$ cat src/rtl/stack_op_sequencer_if.sv
// Command/response port of the stack-op sequencer.
//   cmd_valid/cmd_ready : command handshake, accepted when both high on a rising edge
//   cmd_op              : 0 PUSH, 1 POP, 2 ADD, 3 SUB, 4 AND, 5 OR, 6 NOT, 7 TOS
//   cmd_imm             : PUSH operand
//   rsp_valid           : one-cycle response pulse
//   rsp_err             : qualifies rsp_valid, command was rejected
//   rsp_data            : result / popped / peeked value, 0 on error
// master = command issuer, slave = sequencer.
interface stack_op_sequencer_if #(
  parameter int unsigned Width = 8
);
  logic             cmd_valid;
  logic             cmd_ready;
  logic [2:0]       cmd_op;
  logic [Width-1:0] cmd_imm;
  logic             rsp_valid;
  logic             rsp_err;
  logic [Width-1:0] rsp_data;

  modport master (
    output cmd_valid, cmd_op, cmd_imm,
    input  cmd_ready, rsp_valid, rsp_err, rsp_data
  );

  modport slave (
    input  cmd_valid, cmd_op, cmd_imm,
    output cmd_ready, rsp_valid, rsp_err, rsp_data
  );
endinterface

$ cat src/rtl/stack_op_sequencer.sv
// Command front-end for the 8-bit LIFO stack of the stack-based multi-cycle MIPS datapath.
// Takes one stack-machine command at a time, sequences the stack's push/pop/tos strobes,
// tracks depth locally to reject underflow/overflow, and returns one response per command.
//   clk_i       rising-edge clock
//   rst_ni      asynchronous active-low reset (the stack is cleared by the same reset)
//   bus_if      command/response port (slave side)
//   stk_push_o  stack push strobe, stk_din_o carries the value
//   stk_pop_o   stack pop strobe
//   stk_tos_o   stack top-of-stack read strobe
//   stk_din_o   stack write data, 0 whenever not pushing
//   stk_dout_i  stack registered read data, valid the cycle after pop/tos
//   depth_o     number of entries currently held
module stack_op_sequencer #(
  parameter int unsigned Width  = 8,
  parameter int unsigned Depth  = 31,
  parameter int unsigned DepthW = 5
) (
  input  logic                clk_i,
  input  logic                rst_ni,
  stack_op_sequencer_if.slave bus_if,
  output logic                stk_push_o,
  output logic                stk_pop_o,
  output logic                stk_tos_o,
  output logic [Width-1:0]    stk_din_o,
  input  logic [Width-1:0]    stk_dout_i,
  output logic [DepthW-1:0]   depth_o
);

  localparam logic [2:0] OpPush = 3'd0;
  localparam logic [2:0] OpPop  = 3'd1;
  localparam logic [2:0] OpAdd  = 3'd2;
  localparam logic [2:0] OpSub  = 3'd3;
  localparam logic [2:0] OpAnd  = 3'd4;
  localparam logic [2:0] OpOr   = 3'd5;
  localparam logic [2:0] OpNot  = 3'd6;
  localparam logic [2:0] OpTos  = 3'd7;

  localparam logic [DepthW-1:0] DepthFull = DepthW'(Depth);

  typedef enum logic [3:0] {
    StIdle,
    StPop1,
    StWait1,
    StPop2,
    StWait2,
    StPushR,
    StPeek,
    StPeekW,
    StDone,
    StErr
  } state_e;

  state_e              state_q, state_d;
  logic [DepthW-1:0]   depth_q, depth_d;
  logic [2:0]          op_q, op_d;
  logic [Width-1:0]    opb_q, opb_d;
  logic [Width-1:0]    res_q, res_d;
  logic [DepthW-1:0]   need_ops;

  // Operands each command consumes from the stack.
  always_comb begin
    unique case (bus_if.cmd_op)
      OpPush:              need_ops = DepthW'(0);
      OpPop, OpNot, OpTos: need_ops = DepthW'(1);
      default:             need_ops = DepthW'(2);
    endcase
  end

  always_ff @(posedge clk_i or negedge rst_ni) begin
    if (!rst_ni) begin
      state_q <= StIdle;
      depth_q <= '0;
      op_q    <= '0;
      opb_q   <= '0;
      res_q   <= '0;
    end else begin
      state_q <= state_d;
      depth_q <= depth_d;
      op_q    <= op_d;
      opb_q   <= opb_d;
      res_q   <= res_d;
    end
  end

  always_comb begin
    state_d = state_q;
    depth_d = depth_q;
    op_d    = op_q;
    opb_d   = opb_q;
    res_d   = res_q;

    unique case (state_q)
      StIdle: begin
        if (bus_if.cmd_valid) begin
          op_d = bus_if.cmd_op;
          if (depth_q < need_ops) begin
            state_d = StErr;
          end else if (bus_if.cmd_op == OpPush && depth_q == DepthFull) begin
            state_d = StErr;
          end else if (bus_if.cmd_op == OpPush) begin
            res_d   = bus_if.cmd_imm;
            state_d = StPushR;
          end else if (bus_if.cmd_op == OpTos) begin
            state_d = StPeek;
          end else begin
            state_d = StPop1;
          end
        end
      end

      StPop1: begin
        depth_d = depth_q - DepthW'(1);
        state_d = StWait1;
      end

      // First popped value is the former top (operand B).
      StWait1: begin
        opb_d = stk_dout_i;
        if (op_q == OpPop) begin
          res_d   = stk_dout_i;
          state_d = StDone;
        end else if (op_q == OpNot) begin
          res_d   = ~stk_dout_i;
          state_d = StPushR;
        end else begin
          state_d = StPop2;
        end
      end

      StPop2: begin
        depth_d = depth_q - DepthW'(1);
        state_d = StWait2;
      end

      // Operand A (older entry) is used straight from stk_dout_i; only the result is kept.
      StWait2: begin
        unique case (op_q)
          OpAdd:   res_d = stk_dout_i + opb_q;
          OpSub:   res_d = stk_dout_i - opb_q;
          OpAnd:   res_d = stk_dout_i & opb_q;
          OpOr:    res_d = stk_dout_i | opb_q;
          default: res_d = '0;
        endcase
        state_d = StPushR;
      end

      StPushR: begin
        depth_d = depth_q + DepthW'(1);
        state_d = StDone;
      end

      StPeek:  state_d = StPeekW;

      StPeekW: begin
        res_d   = stk_dout_i;
        state_d = StDone;
      end

      StDone:  state_d = StIdle;
      StErr:   state_d = StIdle;
      default: state_d = StIdle;
    endcase
  end

  // Moore outputs decoded from the state register.
  always_comb begin
    bus_if.cmd_ready = (state_q == StIdle);
    bus_if.rsp_valid = (state_q == StDone) || (state_q == StErr);
    bus_if.rsp_err   = (state_q == StErr);
    bus_if.rsp_data  = (state_q == StDone) ? res_q : '0;
    stk_push_o       = (state_q == StPushR);
    stk_pop_o        = (state_q == StPop1) || (state_q == StPop2);
    stk_tos_o        = (state_q == StPeek);
    stk_din_o        = (state_q == StPushR) ? res_q : '0;
    depth_o          = depth_q;
  end

  strobe_onehot0_a: assert property (@(posedge clk_i) disable iff (!rst_ni)
    $onehot0({stk_push_o, stk_pop_o, stk_tos_o}));

  din_quiet_a: assert property (@(posedge clk_i) disable iff (!rst_ni)
    !stk_push_o |-> stk_din_o == '0);

  depth_bound_a: assert property (@(posedge clk_i) disable iff (!rst_ni)
    depth_q <= DepthFull);

endmodule

$ cat src/flat_wrapper.sv
// flat-port wrapper written by rule: the top's interface ports become plain ports
module stack_op_sequencer_flat 
#(
  parameter int unsigned Width  = 8,
  parameter int unsigned Depth  = 31,
  parameter int unsigned DepthW = 5
)
  (clk_i, rst_ni, stk_push_o, stk_pop_o, stk_tos_o, stk_din_o, stk_dout_i, depth_o, bus_if_cmd_valid, bus_if_cmd_op, bus_if_cmd_imm, bus_if_cmd_ready, bus_if_rsp_valid, bus_if_rsp_err, bus_if_rsp_data);
  stack_op_sequencer_if #(.Width(Width)) bus_if_i ();
  input  logic clk_i;
  input  logic rst_ni;
  output logic stk_push_o;
  output logic stk_pop_o;
  output logic stk_tos_o;
  output logic [Width-1:0] stk_din_o;
  input  logic [Width-1:0] stk_dout_i;
  output logic [DepthW-1:0] depth_o;
  input wire logic [$bits(bus_if_i.cmd_valid)-1:0] bus_if_cmd_valid;
  input wire logic [$bits(bus_if_i.cmd_op)-1:0] bus_if_cmd_op;
  input wire logic [$bits(bus_if_i.cmd_imm)-1:0] bus_if_cmd_imm;
  output wire logic [$bits(bus_if_i.cmd_ready)-1:0] bus_if_cmd_ready;
  output wire logic [$bits(bus_if_i.rsp_valid)-1:0] bus_if_rsp_valid;
  output wire logic [$bits(bus_if_i.rsp_err)-1:0] bus_if_rsp_err;
  output wire logic [$bits(bus_if_i.rsp_data)-1:0] bus_if_rsp_data;
  assign bus_if_i.cmd_valid = bus_if_cmd_valid;
  assign bus_if_i.cmd_op = bus_if_cmd_op;
  assign bus_if_i.cmd_imm = bus_if_cmd_imm;
  assign bus_if_cmd_ready = bus_if_i.cmd_ready;
  assign bus_if_rsp_valid = bus_if_i.rsp_valid;
  assign bus_if_rsp_err = bus_if_i.rsp_err;
  assign bus_if_rsp_data = bus_if_i.rsp_data;
  stack_op_sequencer #(.Width(Width), .Depth(Depth), .DepthW(DepthW)) u_core (.clk_i(clk_i), .rst_ni(rst_ni), .bus_if(bus_if_i), .stk_push_o(stk_push_o), .stk_pop_o(stk_pop_o), .stk_tos_o(stk_tos_o), .stk_din_o(stk_din_o), .stk_dout_i(stk_dout_i), .depth_o(depth_o));
endmodule
$ cat config.mk
export PLATFORM = asap7
export DESIGN_NAME = stack_op_sequencer_flat
export DESIGN_NICKNAME = d
export VERILOG_FILES = /design/src/rtl/stack_op_sequencer_if.sv /design/src/rtl/stack_op_sequencer.sv /design/src/flat_wrapper.sv
export SDC_FILE = /design/constraint.sdc
export NUM_CORES = 1
export LEC_CHECK = 0
export BUFFER_PORTS_ARGS = -buffer_cell BUFx2_ASAP7_75t_R
export CORE_MARGIN = 0.5
export CORE_UTILIZATION = 30
export CORNER = TC
export CTS_CLUSTER_DIAMETER = 40
export DETAILED_ROUTE_END_ITERATION = 7
export PLACE_DENSITY_LB_ADDON = 0.15
export SYNTH_ARGS = -nofsm -noshare
export SYNTH_HDL_FRONTEND = slang
export SYNTH_SLANG_ARGS = --single-unit
$ cat constraint.sdc
# times in ps, capacitances in fF
create_clock -name clk_i -period 1143 [get_ports clk_i]
set_input_delay 228.6 -clock clk_i [delete_from_list [all_inputs] [get_ports clk_i]]
set_output_delay 228.6 -clock clk_i [all_outputs]
set_load 1 [all_outputs]
[After elaboration in Yosys (flattened, before gate mapping)]
Index checks and enable logic that the tools add are counted.
Word-level totals
  input bits: 22
  flip-flop bits (word level): 28
  output and inout port bits: 27
  word-level logic and storage cells: 69
Cells by class
  $lt $le $gt $ge: 1
  reductions and logical operators: 12
  multiplexer cells: 20
  bitwise operators: 3
  $add $sub $neg: 4
  eq/ne operators: 24
Operator list (number)
  $mux 8: 8
  $pmux 8 s4: 2
  $pmux 4 s7: 1
  $mux 4: 5
  $eq 4x3->1 const B: 4
  $eq 3x3->1 const B: 5
  $pmux 5 s2: 1
  $add 8x8->8: 1
  $and 8x8->8: 1
  $eq 4x2->1 const B: 2
  $eq 4x4->1 const B: 2
  $not 8->8: 1
  $or 8x8->8: 1
  $sub 8x8->8: 1
  $eq 3x1->1 const B: 2
  $eq 3x2->1 const B: 2
  $mux 3: 2
  $ne 2x2->1 const B: 3
  $reduce_and 6->1: 1
  $add 5x1->5 const B: 1
  $eq 5x5->1 const B: 1
  $lt 5x2->1: 1
  $sub 5x1->5 const B: 1
  $eq 4x1->1 const B: 1
  other kinds (12): 14

[Logic depth before layout (Yosys ltp)]
Gate-level depths: netlist of run 1.
  depth after elaboration: 7
  mapped depth: 14
  mapped depth without buffers: 13

[Least setup slack after synthesis of run 1]
OpenSTA, ideal clock, no wires.
  path kind: input to register
  start: in stk_dout_i[1]
  end: reg u_core.res_q[7]
  path buffers: 0
  data required time: 1114.9 ps
  arrival time: 473.0 ps
  path slack: 641.9 ps
  library setup time: 28.1 ps
  cell stages on the path: 10
  cells stage by stage: INVx1 FAx1 FAx1 INVx1 OA22x2 AO222x2 NAND2x2 XNOR2x1 OA211x2 OAI22x1
Between the ends
  cells in the longest elaborated chain, start to end: 3
  elaborated cells between the ends (all ways): 4
  classes of those cells: add/sub (2); mux (2)
Ends and longest elaborated chain
  from (decl): RTL line flat_wrapper.sv:16  | input logic [Width-1:0] stk_dout_i;
  $sub 8x8->8 / $add 8x8->8 (equally long branches): RTL line stack_op_sequencer.sv:139, stack_op_sequencer.sv:138
  $pmux 8 s4 (*): RTL line stack_op_sequencer.sv:137  | unique case (op_q)
  $pmux 8 s4 (*): RTL line stack_op_sequencer.sv:92  | unique case (state_q)
  to (signal assigned): RTL line stack_op_sequencer.sv:81  | res_q <= res_d;
  to (decl): RTL line stack_op_sequencer.sv:57  | logic [Width-1:0] res_q, res_d;
Every way passes the cells marked *; elsewhere a longest branch is shown, timed or not.
A chain may end at the register's enable or synchronous reset.

[Final worst setup path of run 1]
  start: reg u_core.state_q[0]
  end: out stk_push_o
Between the ends
  cells in the longest elaborated chain, start to end: 1
Ends and longest elaborated chain
  from (decl): RTL line stack_op_sequencer.sv:53  | state_e state_q, state_d;
  from (signal assigned): RTL line stack_op_sequencer.sv:71  | state_q <= StIdle;
  from (signal assigned): RTL line stack_op_sequencer.sv:77  | state_q <= state_d;
  $eq 4x3->1: RTL line stack_op_sequencer.sv:171  | stk_push_o = (state_q == StPushR);
  to (decl): RTL line flat_wrapper.sv:12  | output logic stk_push_o;
No other way between the ends.

==> impl_metrics.py, run 1 <==
metrics = {
    "status": {
        "outcome": "finished, final reports clean",
    },
    "floorplan": {
        "die-width_um": 12.3,
        "die_area_um2": 152,
        "core-area_um2": 124,
        "die_h_um": 12.3,
        "rows": 41,
        "io_pins": 49,
        "initial_utilization_pct": 30.9,
    },
    "yosys": {
        "synth_ff_type": "DFFASRHQNx1",
        "synth-seq-area-share_pct": 27.6,
        "async_reset_ff_share_pct": 100,
        "synth.top_cell.area_share_pct": 27.6,
        "syn_avg_cell_area_um2": 0.125,
        "synth.distinct_cells": 45,
        "yosysMostFrequentCell": "INVx1",
        "yosysWarnings": 1,
        "synthTopCellsByArea": "DFFASRHQNx1 (28%), NOR2x1 (7.1%), AO21x1 (6.4%), XNOR2x2 (5.8%), AND2x2 (4.1%)",
        "yosys-top-cells-count": "INVx1 (32), NOR2x1 (31), AO21x1 (28), DFFASRHQNx1 (28)",
        "syn-cell-area_um2": 38.5,
        "synth_cells": 308,
        "synth_top_area_cell": "DFFASRHQNx1",
        "ys_seq_elements": 28,
    },
    "sta": {
        "clock.fmax_ghz": 1.81,
        "setup_violations": 0,
        "finalCritPeriodShare_pct": 48.2,
        "skew_ps": 2.56,
        "worstMarginPinSlew_ps": 138,
        "slew_headroom_pct": 56.9,
        "timing_hold_violations_final": 0,
        "rsz0062_at_grt": "false",
        "fin_crit_ps": 551,
        "final.setup.tns_ps": 0,
        "drv_slew": 0,
    },
    "route": {
        "dr.max_layer_used": "M5",
        "drc": 0,
        "wl_m2_um": 376,
        "wl_m3_um": 401,
        "dr_wl_m4_um": 54,
        "dr_total_vias": 2946,
        "drt_wl_total_um": 852,
        "initialDrtViolationCount": 73,
        "wl_per_cell_um": 1.88,
        "antenna_left": 0,
        "drt-vias-per-instance": 6.50,
        "first_pass_iters": 3,
    },
    "placement": {
        "hpwl_um": 654,
        "routabilityCongestion": 0.522,
        "portBuffers": 48,
    },
    "worst_setup_path": {
        "cp_cell_sequence": "INVx1, AND3x2, NAND2x1, INVx1, BUFx2",
        "cp-end-kind": "output pin",
        "required_ps": 914,
        "crit_top_cell": "INVx1",
        "cp_max_fo": 9,
        "cpPeakStageDelay_ps": 93,
        "cp.arrival_ps": 323,
        "slowest_stage": "DFFASRHQNx1",
        "critPathKind": "register to output pin",
        "start_kind": "register",
    },
    "clocking": {
        "insertion_delay_ps": 57,
        "cts_made_buffers": 3,
        "clockRootBuffer": "BUFx4",
        "holdBufCountCts": 0,
        "tritoncts": "done",
        "clock_path_buffers": 2,
        "cts.sinks": 28,
        "htree_levels": 1,
        "clkTransAtPathRegs_ps": 33,
        "cts_setup_buffers": 0,
        "cts-resized-gates": 0,
    },
    "pwr": {
        "p_sw_mw": 0.142,
        "switching_share_pct": 45.2,
        "internal_power_mw": 0.172,
        "powerDensity_nw_per_um2": 7070,
        "p_leak_nw": 31.1,
        "combPwrFrac_pct": 70.8,
        "ir_drop_v": 0.00265,
        "power_frac_clock_pct": 4.8,
        "seq_power_share_pct": 24.4,
    },
    "worst_hold_path": {
        "min_path_type": "register to register",
    },
    "global_route": {
        "grt.overflow.total": 0,
        "grt_pass1_vias": 2669,
        "grt_max_degree": 29,
        "grtUsageTotal_pct": 6.95,
        "grt_pass1_wl_um": 1330,
    },
    "cells_and_area": {
        "area_delta_synth_final_pct": 15.7,
        "post-route-util_pct": 35.8,
        "drive_gt1_share_pct": 37.7,
        "num_antenna_cells": 0,
        "nNetsFinal": 397,
    },
    "flow_run": {
        "cap_violations": 0,
    },
}
-- final cells by class --
type / count / area, um^2
Inverter: 37 / 1.71
Clock buffer: 3 / 0.306
Fill cell: 655 / 79.8
Clock inverter: 1 / 0.0729
Tie cell: 28 / 1.22
Multi-Input combinational cell: 226 / 24.7
Timing Repair Buffer: 48 / 3.50
Sequential cell: 28 / 10.6
Tap cell: 82 / 2.39
-- stage by stage --
step / setup WS, ps / std cells / cell area (um^2) / power [mW] / hold WS, ps
4_1_cts: 588 / 453 / 44.5 / 0.316 / 65.9
3_3_place_gp: 562 / 449 / 44.1 / 0.301 / 66.6
3_5_place_dp: 557 / 449 / 44.1 / 0.301 / 67.2
5_1_grt: 572 / 453 / 44.5 / 0.329 / 69.0
6_report: 592 / 453 / 44.5 / 0.314 / 64.7
2_1_floorplan: 642 / 335 / 39.6 / 0.278 / 62.5
-- metal layers --
layer | GRT usage, % | up-vias
M7 | 0 | -
M6 | 0 | 0
M5 | 1.66 | 0
M4 | 1.19 | 25
M3 | 13.6 | 129
M2 | 17.6 | 1650
M1 | - | 1142
-- critical path: cells and delay by family (launching register included) --
kind | cells | cell delay (ps)
simple gates | 2 | 85
flops | 1 | 93
buf+inv | 3 | 86
-- kinds of logic after synthesis --
kind of cell | Yosys count | share of synthesized area, %
buffers and inverters | 53 | 8.11
AND/OR/NAND/NOR | 109 | 25.8
other | 1 | 0.114
flip-flops | 28 | 27.6
XOR/XNOR | 23 | 9.82
AO/OA/AOI/OAI | 83 | 24.3
adder cells (fa/ha/maj) | 11 | 4.32
-- power by group through the flow --
stage          logic, mW  registers (mW)  clock network [mW]
3_3_place_gp       0.223          0.0778                   0
6_report           0.223          0.0766              0.0152
3_5_place_dp       0.223          0.0776                   0
4_1_cts            0.224          0.0767              0.0156
5_1_grt            0.234          0.0785              0.0167
2_1_floorplan      0.213          0.0647                   0
-- final timing paths --
check	startpoint	endpoint	slack, ps	cells after the start
worst min register to register	u_core.res_q[7]$_DFFE_PN0P_	u_core.res_q[7]$_DFFE_PN0P_	65	1
max in group asynchronous	rst_ni	u_core.opb_q[1]$_DFFE_PN0P_	922	1
worst min-delay path	u_core.res_q[7]$_DFFE_PN0P_	u_core.res_q[7]$_DFFE_PN0P_	65	1
worst max-delay path	u_core.state_q[0]$_DFFE_PN0P_	stk_push_o	592	5
worst max register to register	u_core.state_q[1]$_DFFE_PN0P_	u_core.res_q[4]$_DFFE_PN0P_	629	9
min in group asynchronous	rst_ni	u_core.res_q[7]$_DFFE_PN0P_	188	1
-- placed cells by master, fill, tap and decap left out, types with 2 or more instances in the layout --
master,n
XNOR2x1,6
AND3x1,12
INVx1,32
AO33x2,2
AO21x1,28
BUFx4,3
AOI22x1,2
AND2x2,18
TIEHIx1,28
BUFx2,48
NOR2x1,31
AND4x1,4
OR3x1,12
AO22x1,2
DFFASRHQNx1,28
OAI22x1,3
OR2x2,6
OA21x2,11
OR5x1,2
INVx2,4
MAJx2,8
INVx3,2
OAI21x1,6
NAND2x1,18
FAx1,3
OA22x2,3
XNOR2x2,14
OA211x2,11
AO221x1,5
AO32x1,4
XOR2x2,3
-- sequential cells by signal, summed over array words and instances, names as in the netlist --
signal / count
u_core.state_q: 4
u_core.opb_q: 8
u_core.res_q: 8
u_core.op_q: 3
u_core.depth_o: 5
(Power assumes the default switching activity.)
==> run 2: changes to the inputs <==
--- a/config.mk
+++ b/config.mk
@@ -5,6 +5,7 @@
 export SDC_FILE = /design/constraint.sdc
 export NUM_CORES = 1
 export LEC_CHECK = 0
+export ABC_AREA = 1
 export BUFFER_PORTS_ARGS = -buffer_cell BUFx2_ASAP7_75t_R
 export CORE_MARGIN = 0.5
 export CORE_UTILIZATION = 30
==> constraint.sdc (replaced) <==
# times in ps, capacitances in fF
create_clock -name clk_i -period 540 [get_ports clk_i]
set_input_delay 108 -clock clk_i [delete_from_list [all_inputs] [get_ports clk_i]]
set_output_delay 108 -clock clk_i [all_outputs]
set_load 1 [all_outputs]
==> impl_metrics.py, run 2 <==
metrics = {
    "global_route": {
        "grt_pass1_wl_um": 1360,
        "grt_max_degree": 29,
        "grt.overflow.total": 0,
        "grt_pass1_vias": 2870,
        "grtUsageTotal_pct": 6.60,
    },
    "yosys": {
        "syn-cell-area_um2": 40.2,
        "synth.top_cell.area_share_pct": 26.4,
        "async_reset_ff_share_pct": 100,
        "yosysWarnings": 1,
        "synthTopCellsByArea": "DFFASRHQNx1 (26%), NOR2x1 (10%), AO21x1 (8.0%), OAI21x1 (7.0%), NAND2x1 (6.5%)",
        "synth-seq-area-share_pct": 26.4,
        "synth_top_area_cell": "DFFASRHQNx1",
        "yosys-top-cells-count": "INVx1 (56), NOR2x1 (47), AO21x1 (37)",
        "syn_avg_cell_area_um2": 0.118,
        "synth_ff_type": "DFFASRHQNx1",
        "yosysMostFrequentCell": "INVx1",
        "ys_seq_elements": 28,
        "synth.distinct_cells": 38,
        "synth_cells": 341,
    },
    "placement": {
        "place_ws_ps": 89.7,
        "place_inst": 493,
        "routabilityCongestion": 0.540,
        "portBuffers": 48,
        "hpwl_um": 702,
    },
    "sta": {
        "slew_headroom_pct": 59.9,
        "setup_violations": 0,
        "fin_crit_ps": 448,
        "drv_slew": 0,
        "hold-worst-slack_ps": 66.7,
        "skew_ps": 3.77,
        "finalCritPeriodShare_pct": 83.0,
        "timing_hold_violations_final": 0,
        "final.setup.tns_ps": 0,
        "rsz0062_at_grt": "false",
        "clock.fmax_ghz": 2.23,
        "fin_ws_ps": 91.9,
        "worstMarginPinSlew_ps": 128,
    },
    "cells_and_area": {
        "drive_gt1_share_pct": 25.2,
        "nFillCells": 676,
        "area_delta_synth_final_pct": 16.7,
        "multi_input_area_um2": 26.0,
        "num_antenna_cells": 0,
        "mostFrequentLayoutCells": "INVx1 (56), BUFx2 (48), NOR2x1 (47), AO21x1 (37), NAND2x1 (30)",
        "layout_commonest_cell": "INVx1",
        "final_cells": 497,
        "nNetsFinal": 439,
        "seq_area_um2": 10.6,
    },
    "clocking": {
        "cts_made_buffers": 3,
        "cts.sinks": 28,
        "htree_levels": 1,
        "clkTransAtPathRegs_ps": 32,
        "tritoncts": "done",
        "insertion_delay_ps": 57,
        "cts-resized-gates": 0,
        "holdBufCountCts": 0,
        "clock_path_buffers": 2,
        "cts_setup_buffers": 0,
        "clockRootBuffer": "BUFx4",
    },
    "route": {
        "drc": 0,
        "drt-vias-per-instance": 6.13,
        "antenna_left": 0,
        "first_pass_iters": 3,
        "dr_total_vias": 3045,
        "drt_wl_total_um": 839,
        "initialDrtViolationCount": 69,
        "wl_per_cell_um": 1.69,
    },
    "worst_setup_path": {
        "slowest_stage": "DFFASRHQNx1",
        "critPathBufInv": 0,
        "cpPeakStageDelay_ps": 109,
        "cp_cell_sequence": "NOR3x2, NOR2x1, XOR2x2, FAx1, FAx1, NOR3x1, OAI21x1, OAI21x1, AND2x4, OAI21x1, AOI21x1, OAI21x1",
        "cp_max_fo": 8,
        "critPathKind": "register to register",
        "cp.arrival_ps": 488,
        "crit_top_cell": "OAI21x1",
        "start_kind": "register",
        "cp-end-kind": "register",
        "crit_family": "simple AND/OR/NAND/NOR gates",
        "required_ps": 580,
    },
    "floorplan": {
        "initial_utilization_pct": 30.8,
        "core-area_um2": 130,
        "rows": 42,
        "die_area_um2": 158,
        "die_h_um": 12.6,
        "die-width_um": 12.6,
        "io_pins": 49,
    },
    "pwr": {
        "ir_drop_v": 0.00256,
        "p_leak_nw": 32.0,
        "powerDensity_nw_per_um2": 13800,
    },
    "status": {
        "outcome": "finished, final reports clean",
    },
    "flow_run": {
        "cap_violations": 0,
    },
    "worst_hold_path": {
        "min_path_type": "input port to async pin",
    },
}
[run 2: cell types whose count changed in the layout (fill, tap and decap cells not counted), moves of 12 or more]
cell,delta
AOI21x1,+15
INVx1,+24
NAND2x1,+12
NOR2x1,+16
OAI21x1,+18
XNOR2x2,-13
[run 2: kinds of logic after synthesis]
logic type / Yosys count / synth area share, %
AO/OA/AOI/OAI: 101 / 27.1
buffers and inverters: 67 / 8.81
adder cells (fa/ha/maj): 6 / 2.50
flip-flops: 28 / 26.4
AND/OR/NAND/NOR: 126 / 30.3
XOR/XNOR: 12 / 4.78
other: 1 / 0.109
[run 2: path summary, 6_finish.rpt]
check | startpoint | endpoint | slack [ps] | depth (start not counted)
setup / recovery | u_core.op_q[0]$_DFFE_PN0P_ | u_core.res_q[7]$_DFFE_PN0P_ | 92 | 12
hold / removal | rst_ni | u_core.depth_o[4]$_DFFE_PN0P_ | 67 | 1
setup reg to reg | u_core.op_q[0]$_DFFE_PN0P_ | u_core.res_q[7]$_DFFE_PN0P_ | 92 | 12
hold reg to reg | u_core.depth_o[3]$_DFFE_PN0P_ | u_core.depth_o[3]$_DFFE_PN0P_ | 78 | 1
max in group asynchronous | rst_ni | u_core.opb_q[6]$_DFFE_PN0P_ | 444 | 1
min in group clk_i | bus_if_cmd_imm[4] | u_core.res_q[4]$_DFFE_PN0P_ | 70 | 3
[run 2: report_power, final]
part / total [mW] / internal [mW] / switching [mW]
logic: 0.462 / 0.205 / 0.258
clock network: 0.0312 / 0.0110 / 0.0202
registers: 0.152 / 0.105 / 0.0473
total: 0.646 / 0.320 / 0.325
[run 2: layout make-up]
cell class                 instances  area share (%)
tap                               84            5.22
timing repair buffer              49            7.64
sequential                        28            22.6
clock buffer                       3           0.652
clock inverter                     1           0.155
inverter                          59            5.68
tie                               28            2.61
multi-input combinational        245            55.4
[run 2: metal layers]
layer  up-vias  routed length, um  GRT usage [%]
M7           -                  0              0
M6           0                  0              0
M5           0                 18           1.46
M4          29                 44           1.44
M3         116                393           12.9
M2        1682                383           16.3
M1        1218                  -              -
[run 2: per-stage QoR]
step                      power [mW]  instance area (um^2)  util [%]
after global placement         0.618                  46.6      35.7
after floorplan                0.573                  41.4         -
after global routing           0.679                  46.9      36.0
final                          0.646                  46.9      36.0
after CTS                      0.651                  46.9      36.0
after detailed placement       0.619                  46.6      35.7
==> run 3: changes to the inputs <==
==> constraint.sdc (replaced) <==
# times in ps, capacitances in fF
create_clock -name clk_i -period 370 [get_ports clk_i]
set_input_delay 74 -clock clk_i [delete_from_list [all_inputs] [get_ports clk_i]]
set_output_delay 74 -clock clk_i [all_outputs]
set_load 1 [all_outputs]
==> impl_metrics.py, run 3 (synthesis results as in run 2) <==
metrics = {
    "cells_and_area": {
        "drive_gt1_share_pct": 29.8,
        "nFillCells": 718,
        "area_delta_synth_final_pct": 22.4,
        "final_cells": 520,
        "multi_input_area_um2": 26.1,
        "layout_commonest_cell": "INVx1",
        "num_antenna_cells": 0,
        "nNetsFinal": 462,
        "seq_area_um2": 10.6,
        "mostFrequentLayoutCells": "INVx1 (55), BUFx2 (48), NOR2x1 (46), AO21x1 (37), NAND2x1 (29)",
    },
    "worst_setup_path": {
        "cp-end-kind": "register",
        "start_kind": "register",
        "critPathKind": "register to register",
        "cp_max_fo": 3,
        "required_ps": 410,
        "cp.arrival_ps": 399,
    },
    "sta": {
        "hold-worst-slack_ps": 33.7,
        "skew_ps": 2.26,
        "setup_violations": 0,
        "fin_crit_ps": 358,
        "clock.fmax_ghz": 2.79,
        "rsz0062_at_grt": "true",
        "slew_headroom_pct": 58.9,
        "timing_hold_violations_final": 0,
        "worstMarginPinSlew_ps": 131,
        "drv_slew": 0,
        "finalCritPeriodShare_pct": 96.8,
    },
    "global_route": {
        "grt_pass1_wl_um": 1390,
        "grtUsageTotal_pct": 6.67,
        "grt_pass1_vias": 2961,
        "grt.overflow.total": 0,
        "grt_max_degree": 29,
    },
    "clocking": {
        "clkTransAtPathRegs_ps": 30,
        "insertion_delay_ps": 56,
        "clockRootBuffer": "BUFx4",
        "tritoncts": "done",
        "clock_path_buffers": 2,
        "cts_made_buffers": 3,
        "cts.sinks": 28,
        "htree_levels": 1,
    },
    "floorplan": {
        "die_area_um2": 158,
        "die_h_um": 12.6,
        "io_pins": 49,
        "core-area_um2": 130,
        "initial_utilization_pct": 30.8,
        "die-width_um": 12.6,
        "rows": 42,
    },
    "route": {
        "initialDrtViolationCount": 62,
        "first_pass_iters": 2,
        "wl_m2_um": 366,
        "dr_total_vias": 3104,
        "antenna_left": 0,
        "drt-vias-per-instance": 5.97,
        "wl_per_cell_um": 1.60,
        "drc": 0,
        "dr_wl_m4_um": 65,
        "drt_wl_total_um": 834,
        "wl_m3_um": 385,
    },
    "placement": {
        "portBuffers": 48,
        "place_inst": 514,
        "hpwl_um": 705,
        "routabilityCongestion": 0.539,
    },
    "status": {
        "outcome": "finished, final reports clean",
    },
    "pwr": {
        "p_total_mw": 1.01,
        "ir_drop_v": 0.00356,
        "powerDensity_nw_per_um2": 20400,
        "p_leak_nw": 35.3,
    },
    "flow_run": {
        "cap_violations": 0,
    },
    "worst_hold_path": {
        "min_path_type": "input port to async pin",
    },
}
[run 3: worst max-delay path: stages, from the launching register on]
cell and delay, ps:
DFFASRHQNx1 80, NOR3x2 21, NOR2x1 14, XOR2x2 35, FAx1 28, FAx1 42, NOR3x1 25, OAI21x1 21
OAI21x1 17, AND2x4 22, OAI21x1 12, AOI21x1 12, OAI21x1 14
[run 3: power by group]
part / switching [mW] / total (mW) / internal [mW] / leakage (nW)
Clock: 0.0288 / 0.0527 / 0.0239 / 0.597
Sequential: 0.0505 / 0.203 / 0.153 / 4.75
Combinational: 0.406 / 0.750 / 0.344 / 30.0
[run 3: worst paths after layout]
kind / to / cells after the start / startpoint / slack, ps
min in group clk_i: u_core.res_q[5]$_DFFE_PN0P_ / 3 / bus_if_cmd_imm[5] / 34
max: u_core.res_q[7]$_DFFE_PN0P_ / 12 / u_core.op_q[1]$_DFFE_PN0P_ / 12
min: u_core.depth_o[4]$_DFFE_PN0P_ / 1 / rst_ni / 34
max in group asynchronous: u_core.opb_q[5]$_DFFE_PN0P_ / 1 / rst_ni / 307
min reg2reg: u_core.depth_o[3]$_DFFE_PN0P_ / 1 / u_core.depth_o[3]$_DFFE_PN0P_ / 78
max reg2reg: u_core.res_q[7]$_DFFE_PN0P_ / 12 / u_core.op_q[1]$_DFFE_PN0P_ / 12
[run 3: stage by stage]
step | area (um^2) | utilization, % | TNS [ps] | setup slack, ps
2_1_floorplan | 41.4 | - | -74.7 | -29.1
3_3_place_gp | 48.4 | 37.1 | 0 | 8.98
3_5_place_dp | 48.4 | 37.1 | 0 | 7.39
4_1_cts | 49.0 | 37.6 | 0 | 3.20
5_1_grt | 49.3 | 37.8 | -12.8 | -6.57
6_report | 49.3 | 37.8 | 0 | 11.7
[run 3: cell type report]
class	count	area share [%]
clock buffer	4	0.977
inverter	59	5.45
multi-input combinational	245	53.1
sequential	28	21.6
tap	84	4.97
tie	28	2.49
timing repair buffer	72	11.5
[run 3: per-layer routing]
layer  track usage, %  part of all wire (%)
M7                  0                     0
M6                  0                     0
M5               1.46                   2.0
M4               1.37                   7.8
M3               12.6                    46
M2               17.1                    44
[run 3: timing repair]
| item | 4_1_cts | 5_1_grt |
|---|---|---|
| resized for setup | 2 | 2 |
| setup buffers | 0 | 2 |
| endpoints found under the setup margin | 4 | 7 |
| hold buffers | 0 | 0 |
| pin swaps | 0 | 0 |
| gates cloned | 0 | 0 |
